--- src/rtl/llc_rst_flush_seq.sv ---
// ============================================================================
// Module  : llc_rst_flush_seq
// Purpose : Sequences the LLC reset-invalidate walk and the on-demand flush
//           walk, one set at a time, with a valid/ready issue and done-ack wait.
//           Optional watchdog on the ack wait: define LLC_RST_FLUSH_WATCHDOG_EN.
// Rev     : 1.0  initial release
// ============================================================================
`default_nettype none

module llc_rst_flush_seq #(
    parameter int SET_BITS       = 8,
    parameter int TIMEOUT_CYCLES = 1024
) (
    input  logic                clk,
    input  logic                rst,
    input  logic                start_flush,
    input  logic [SET_BITS-1:0] cur_set,
    input  logic                op_ready,
    input  logic                op_done,
    output logic                op_valid,
    output logic [SET_BITS-1:0] op_set,
    output logic                op_is_rst,
    output logic                rst_state,
    output logic                incr_rst_flush_stalled_set,
    output logic                clr_rst_flush_stalled_set,
    output logic                clr_rst_stall,
    output logic                set_flush_stall,
    output logic                clr_flush_stall,
    output logic                set_rst_to_resume_in_pipeline,
    output logic                set_flush_to_resume_in_pipeline,
    output logic                busy,
    output logic                flush_done,
    output logic                err_timeout
);

    typedef enum logic [2:0] {
        S_INIT        = 3'd0,
        S_RST_ISSUE   = 3'd1,
        S_RST_WAIT    = 3'd2,
        S_IDLE        = 3'd3,
        S_FLUSH_START = 3'd4,
        S_FLUSH_ISSUE = 3'd5,
        S_FLUSH_WAIT  = 3'd6
    } state_t;

    state_t state_q, state_d;
    logic   flush_pend_q, flush_pend_d;
    logic   w_last_set;
    logic   w_in_wait;

    assign w_last_set = (cur_set == {SET_BITS{1'b1}});
    assign w_in_wait  = (state_q == S_RST_WAIT) || (state_q == S_FLUSH_WAIT);

    always_ff @(posedge clk) begin
        if (!rst) begin
            state_q      <= S_INIT;
            flush_pend_q <= 1'b0;
        end else begin
            state_q      <= state_d;
            flush_pend_q <= flush_pend_d;
        end
    end

    always_comb begin
        state_d                         = state_q;
        flush_pend_d                    = flush_pend_q;
        op_valid                        = 1'b0;
        op_set                          = cur_set;
        op_is_rst                       = 1'b0;
        rst_state                       = 1'b0;
        incr_rst_flush_stalled_set      = 1'b0;
        clr_rst_flush_stalled_set       = 1'b0;
        clr_rst_stall                   = 1'b0;
        set_flush_stall                 = 1'b0;
        clr_flush_stall                 = 1'b0;
        set_rst_to_resume_in_pipeline   = 1'b0;
        set_flush_to_resume_in_pipeline = 1'b0;
        busy                            = 1'b0;
        flush_done                      = 1'b0;

        if (rst) begin
            // A flush requested before the reset walk finishes is remembered
            if (start_flush && (state_q == S_INIT || state_q == S_RST_ISSUE ||
                                state_q == S_RST_WAIT)) begin
                flush_pend_d = 1'b1;
            end

            case (state_q)
                S_INIT: begin
                    rst_state                 = 1'b1;
                    clr_rst_flush_stalled_set = 1'b1;
                    state_d                   = S_RST_ISSUE;
                end
                S_RST_ISSUE: begin
                    op_valid  = 1'b1;
                    op_is_rst = 1'b1;
                    busy      = 1'b1;
                    if (op_ready) begin
                        set_rst_to_resume_in_pipeline = 1'b1;
                        state_d                       = S_RST_WAIT;
                    end
                end
                S_RST_WAIT: begin
                    busy = 1'b1;
                    if (op_done) begin
                        if (w_last_set) begin
                            clr_rst_stall             = 1'b1;
                            clr_rst_flush_stalled_set = 1'b1;
                            state_d = (flush_pend_q || start_flush) ? S_FLUSH_START : S_IDLE;
                        end else begin
                            incr_rst_flush_stalled_set = 1'b1;
                            state_d                    = S_RST_ISSUE;
                        end
                    end
                end
                S_IDLE: begin
                    if (start_flush || flush_pend_q) begin
                        state_d = S_FLUSH_START;
                    end
                end
                S_FLUSH_START: begin
                    set_flush_stall = 1'b1;
                    busy            = 1'b1;
                    flush_pend_d    = 1'b0;
                    state_d         = S_FLUSH_ISSUE;
                end
                S_FLUSH_ISSUE: begin
                    op_valid = 1'b1;
                    busy     = 1'b1;
                    if (op_ready) begin
                        set_flush_to_resume_in_pipeline = 1'b1;
                        state_d                         = S_FLUSH_WAIT;
                    end
                end
                S_FLUSH_WAIT: begin
                    busy = 1'b1;
                    if (op_done) begin
                        if (w_last_set) begin
                            clr_flush_stall           = 1'b1;
                            clr_rst_flush_stalled_set = 1'b1;
                            flush_done                = 1'b1;
                            state_d                   = S_IDLE;
                        end else begin
                            incr_rst_flush_stalled_set = 1'b1;
                            state_d                    = S_FLUSH_ISSUE;
                        end
                    end
                end
                default: state_d = S_INIT;
            endcase
        end
    end

`ifdef LLC_RST_FLUSH_WATCHDOG_EN
    localparam int              WD_W     = $clog2(TIMEOUT_CYCLES + 1);
    localparam logic [WD_W-1:0] WD_LIMIT = WD_W'(TIMEOUT_CYCLES);

    logic [WD_W-1:0] wd_cnt_q, wd_cnt_d;
    logic            err_q, err_d;

    // Leaving a wait state always coincides with op_done, so one clear covers both
    always_comb begin
        wd_cnt_d = '0;
        if (w_in_wait && !op_done) begin
            wd_cnt_d = (wd_cnt_q == WD_LIMIT) ? wd_cnt_q : wd_cnt_q + 1'b1;
        end
        err_d = err_q | (wd_cnt_d == WD_LIMIT);
    end

    always_ff @(posedge clk) begin
        if (!rst) begin
            wd_cnt_q <= '0;
            err_q    <= 1'b0;
        end else begin
            wd_cnt_q <= wd_cnt_d;
            err_q    <= err_d;
        end
    end

    assign err_timeout = rst & err_q;
`else
    // Watchdog compiled out; the limit parameter stays for interface compatibility
    assign err_timeout = w_in_wait & (TIMEOUT_CYCLES < 0);
`endif

endmodule

`default_nettype wire
--- config.mk ---
export PLATFORM = asap7
export DESIGN_NAME = llc_rst_flush_seq
export DESIGN_NICKNAME = d
export VERILOG_FILES = /design/src/rtl/llc_rst_flush_seq.sv
export SDC_FILE = /design/constraint.sdc
export NUM_CORES = 1
export LEC_CHECK = 0
export ABC_AREA = 1
export BUFFER_PORTS_ARGS = -buffer_cell BUFx2_ASAP7_75t_R
export CORE_MARGIN = 1
export CORE_UTILIZATION = 49
export CORNER = TC
export DETAILED_ROUTE_END_ITERATION = 7
export PLACE_DENSITY = 0.83
export SYNTH_ARGS = -nofsm -noshare
export SYNTH_HDL_FRONTEND = slang
export SYNTH_SLANG_ARGS = --single-unit
--- constraint.sdc ---
# times in ps, capacitances in fF
create_clock -name clk -period 336 [get_ports clk]
set_input_delay 50.4 -clock clk [delete_from_list [all_inputs] [get_ports clk]]
set_output_delay 50.4 -clock clk [all_outputs]
set_load 10 [all_outputs]
==> summary.md <==
| Metric | Value |
|---|---|
| Reg clk slew, reported paths | `9 ps` |
| Antenna Cells | `0` |
| Die ar. | `36.6 µm²` |
| Final Instance Area | `10.5 µm²` |
| Setup Fix Bufs, Post-CTS | `0` |
| Routed Antenna Nets | `0` |
| # DRC | `0` |
| Finish-stage setup viols | `0` |
| Sum Neg Setup Slack | `0 ps` |
| Via count | `672` |
| Least-Margin Pin Slew | `60.5 ps` |
| WL final | `154 µm` |
| Vias in the first global route | `658` |
| Post-synthesis sequential area ratio | `14.5%` |
| DR WL/cell | `1.18 µm` |
| Drt first pass iters | `2` |
| Delay-heaviest family, CP | `flip-flops` |
| Iteration-0 DRC Markers | `5` |
| RSZ-0062 raised after global routing | `no` |
| GP Congestion | `0.472` |
| Area of the mapped netlist | `8.03 µm²` |
| Ys async rst share | `0%` |
| Vias/cell | `5.17` |
| Starting Density | `53.2%` |
| Max Slew Vio Count | `0` |
| Largest net degree at the start of global routing | `10` |
| Fin crit share | `86.6%` |
| Post-CTS Hold Buffers | `0` |
| Maximum clock insertion buffer count | `2` |
| GR Util All Layers | `5.47%` |
| Worst skew pair latency | `34 ps` |
| Worst path slowest cell | `DFFHQNx1` |
| Number of cells produced by synthesis | `78` |
| Num ports | `34` |
| CP peak stage delay | `72 ps` |
| Req. time, crit path | `286 ps` |
| Placed Instances | `127` |
| HP Class | `input port to flop` |
| Primary FF master, synth | `DFFHQNx1` |
| Nets | `117` |
| Critical path launch point type | `flop` |
| Critical path data arrival time | `241 ps` |
| Die Wd | `6.05 µm` |
| Layout Cells excl Fill | `130` |
| Synth warn | `1` |
| Pwr Density | `8620 nW/µm²` |
| Buf/Inv on CP | `2` |
| Mapped Nets | `91` |
| IO buf count | `32` |
| Std-Cell Rows | `14` |
| Peak Freq | `3440 MHz` |
| Synth-to-layout area growth | `31.0%` |
| Share of layout cells above drive strength 1 | `52.9%` |
| Placed cell area | `10.3 µm²` |
| Num CTS Buffers | `3` |
| Clock Tree Root | `BUFx2` |
| Max_slew headroom | `81.1%` |
| Post-synthesis cell type count | `25` |
| Dpl hpwl | `143 µm` |
| Status | `complete, no violations` |
| Critical Path, Cell by Cell | `INVx4 -> NOR2x2 -> AND2x2 -> AO21x2 -> BUFx2` |
| Syn Area/Cell | `0.103 µm²` |
| Leak | `8.75 nW` |
| Skew final | `1.50 ps` |
| Maxcap violations | `0` |
| Crit path time final | `291 ps` |
| Global-route wire length before repair | `251 µm` |
| GRT overflow | `0` |
| # resized after CTS | `0` |
| Fin. Hold Viols | `0` |
| CORE AREA | `15.1 µm²` |
| CTS tree | `built` |
| FF+latch count, synth | `4` |
| CP max FO | `7` |
| H-Tree Depth | `1` |
| Total Power | `0.0000907 W` |
| Die Y | `6.05 µm` |
| Final Util | `69.7%` |
| Worst Setup Path Type | `flop to output pin` |
| VDD IR max | `1.96 mV` |
| Worst setup EP type | `output pin` |
| Clock sink total | `4` |
==> metal layers <==
metal / part of all wire [%] / vias up / track usage [%] / wire (µm)
M7: 0 / - / 0 / 0
M6: 0 / 0 / 0 / 0
M5: 9.1 / 0 / 3.44 / 14
M4: 13 / 22 / 2.27 / 20
M3: 47 / 50 / 11.3 / 72
M2: 30 / 316 / 9.80 / 46
M1: - / 284 / - / -
==> sequential cells by signal (all words and copies together) (netlist names) <==
signal	flops
state_q	3
flush_pend_q	1
==> cell usage in the layout, fill, tap and decap left out <==
| master | synthesis | final |
|---|---|---|
| AND2x2 | 3 | 3 |
| AND3x1 | 6 | 6 |
| AND4x1 | 2 | 2 |
| AO21x2 | 1 | 1 |
| AOI211x1 | 1 | 1 |
| AOI21x1 | 3 | 3 |
| BUFx2 | 10 | 35 |
| BUFx3 | 1 | 1 |
| DFFHQNx1 | 4 | 4 |
| INVx1 | 9 | 9 |
| INVx2 | 1 | 1 |
| INVx4 | 1 | 1 |
| NAND2x1 | 9 | 9 |
| NAND2x2 | 3 | 3 |
| NAND3x1 | 1 | 1 |
| NOR2x1 | 6 | 6 |
| NOR2x2 | 4 | 4 |
| OA211x2 | 1 | 1 |
| OA21x2 | 2 | 2 |
| OAI21x1 | 4 | 4 |
| OR2x2 | 1 | 1 |
| OR3x1 | 2 | 2 |
| TIELOx1 | 1 | 1 |
| XOR2x2 | 1 | 1 |
==> worst reg2reg max path: cells and delay by family (launching register included) <==
kind / cells / stage delay, ps
DFF: 1 / 72
and+or+nand+nor: 4 / 70
AOI/OAI and AO/OA: 2 / 28
buffers and inverters: 1 / 21
==> metrics by stage <==
stage               hold slack [ps]  worst slack [ps]
finish                         52.5              45.1
global route                   55.4              39.2
CTS                            52.8              45.6
detailed placement             78.1              67.5
global placement               77.1              70.2
floorplan                      75.2              38.7
==> final timing paths <==
kind                startpoint                         to  slack [ps]  cells past startpoint
setup / recovery    state_q[0]  clr_rst_flush_stalled_set          45                      5
hold / removal             rst                 state_q[0]          53                      3
setup reg to reg    state_q[0]                 state_q[2]         132                      7
hold reg to reg   flush_pend_q               flush_pend_q          78                      2
==> cells by family (layout without fill, tap and decap cells) <==
family                 after synthesis  after routing  synth area share [%]
AND/OR/NAND/NOR                     37             37                  46.6
buffers and inverters               23             47                  18.7
AO/OA/AOI/OAI                       12             12                  17.6
flip-flops                           4              4                  14.5
other                                1              1                 0.544
XOR/XNOR                             1              1                  2.00
==> synth_stat cells, types with 2 or more instances <==
cell type,number,share of area [%]
AND3x1,6,6.5
OR3x1,2,2.2
INVx1,9,4.9
DFFHQNx1,4,15
AOI21x1,3,4.4
NAND2x2,3,5.4
BUFx2,10,9.1
AND4x1,2,2.5
OA21x2,2,2.5
NAND2x1,9,9.8
OAI21x1,4,5.8
NOR2x2,4,7.3
NOR2x1,6,6.5
AND2x2,3,3.3
==> report_power, final <==
group          switching (W)   total, W  internal, W
Combinational      0.0000383  0.0000562    0.0000179
Sequential        0.00000243  0.0000201    0.0000177
Clock             0.00000545  0.0000144   0.00000896
Total              0.0000461  0.0000907    0.0000445
==> cell type report <==
class	count	area (µm²)
Multi-Input combinational cell	50	5.32
Fill cell	114	4.58
Tap cell	28	0.816
Tie cell	1	0.0437
Clock buffer	3	0.219
Sequential cell	4	1.17
Inverter	11	0.539
Timing Repair Buffer	33	2.42
Note: power is estimated with default switching activity, not from simulation.
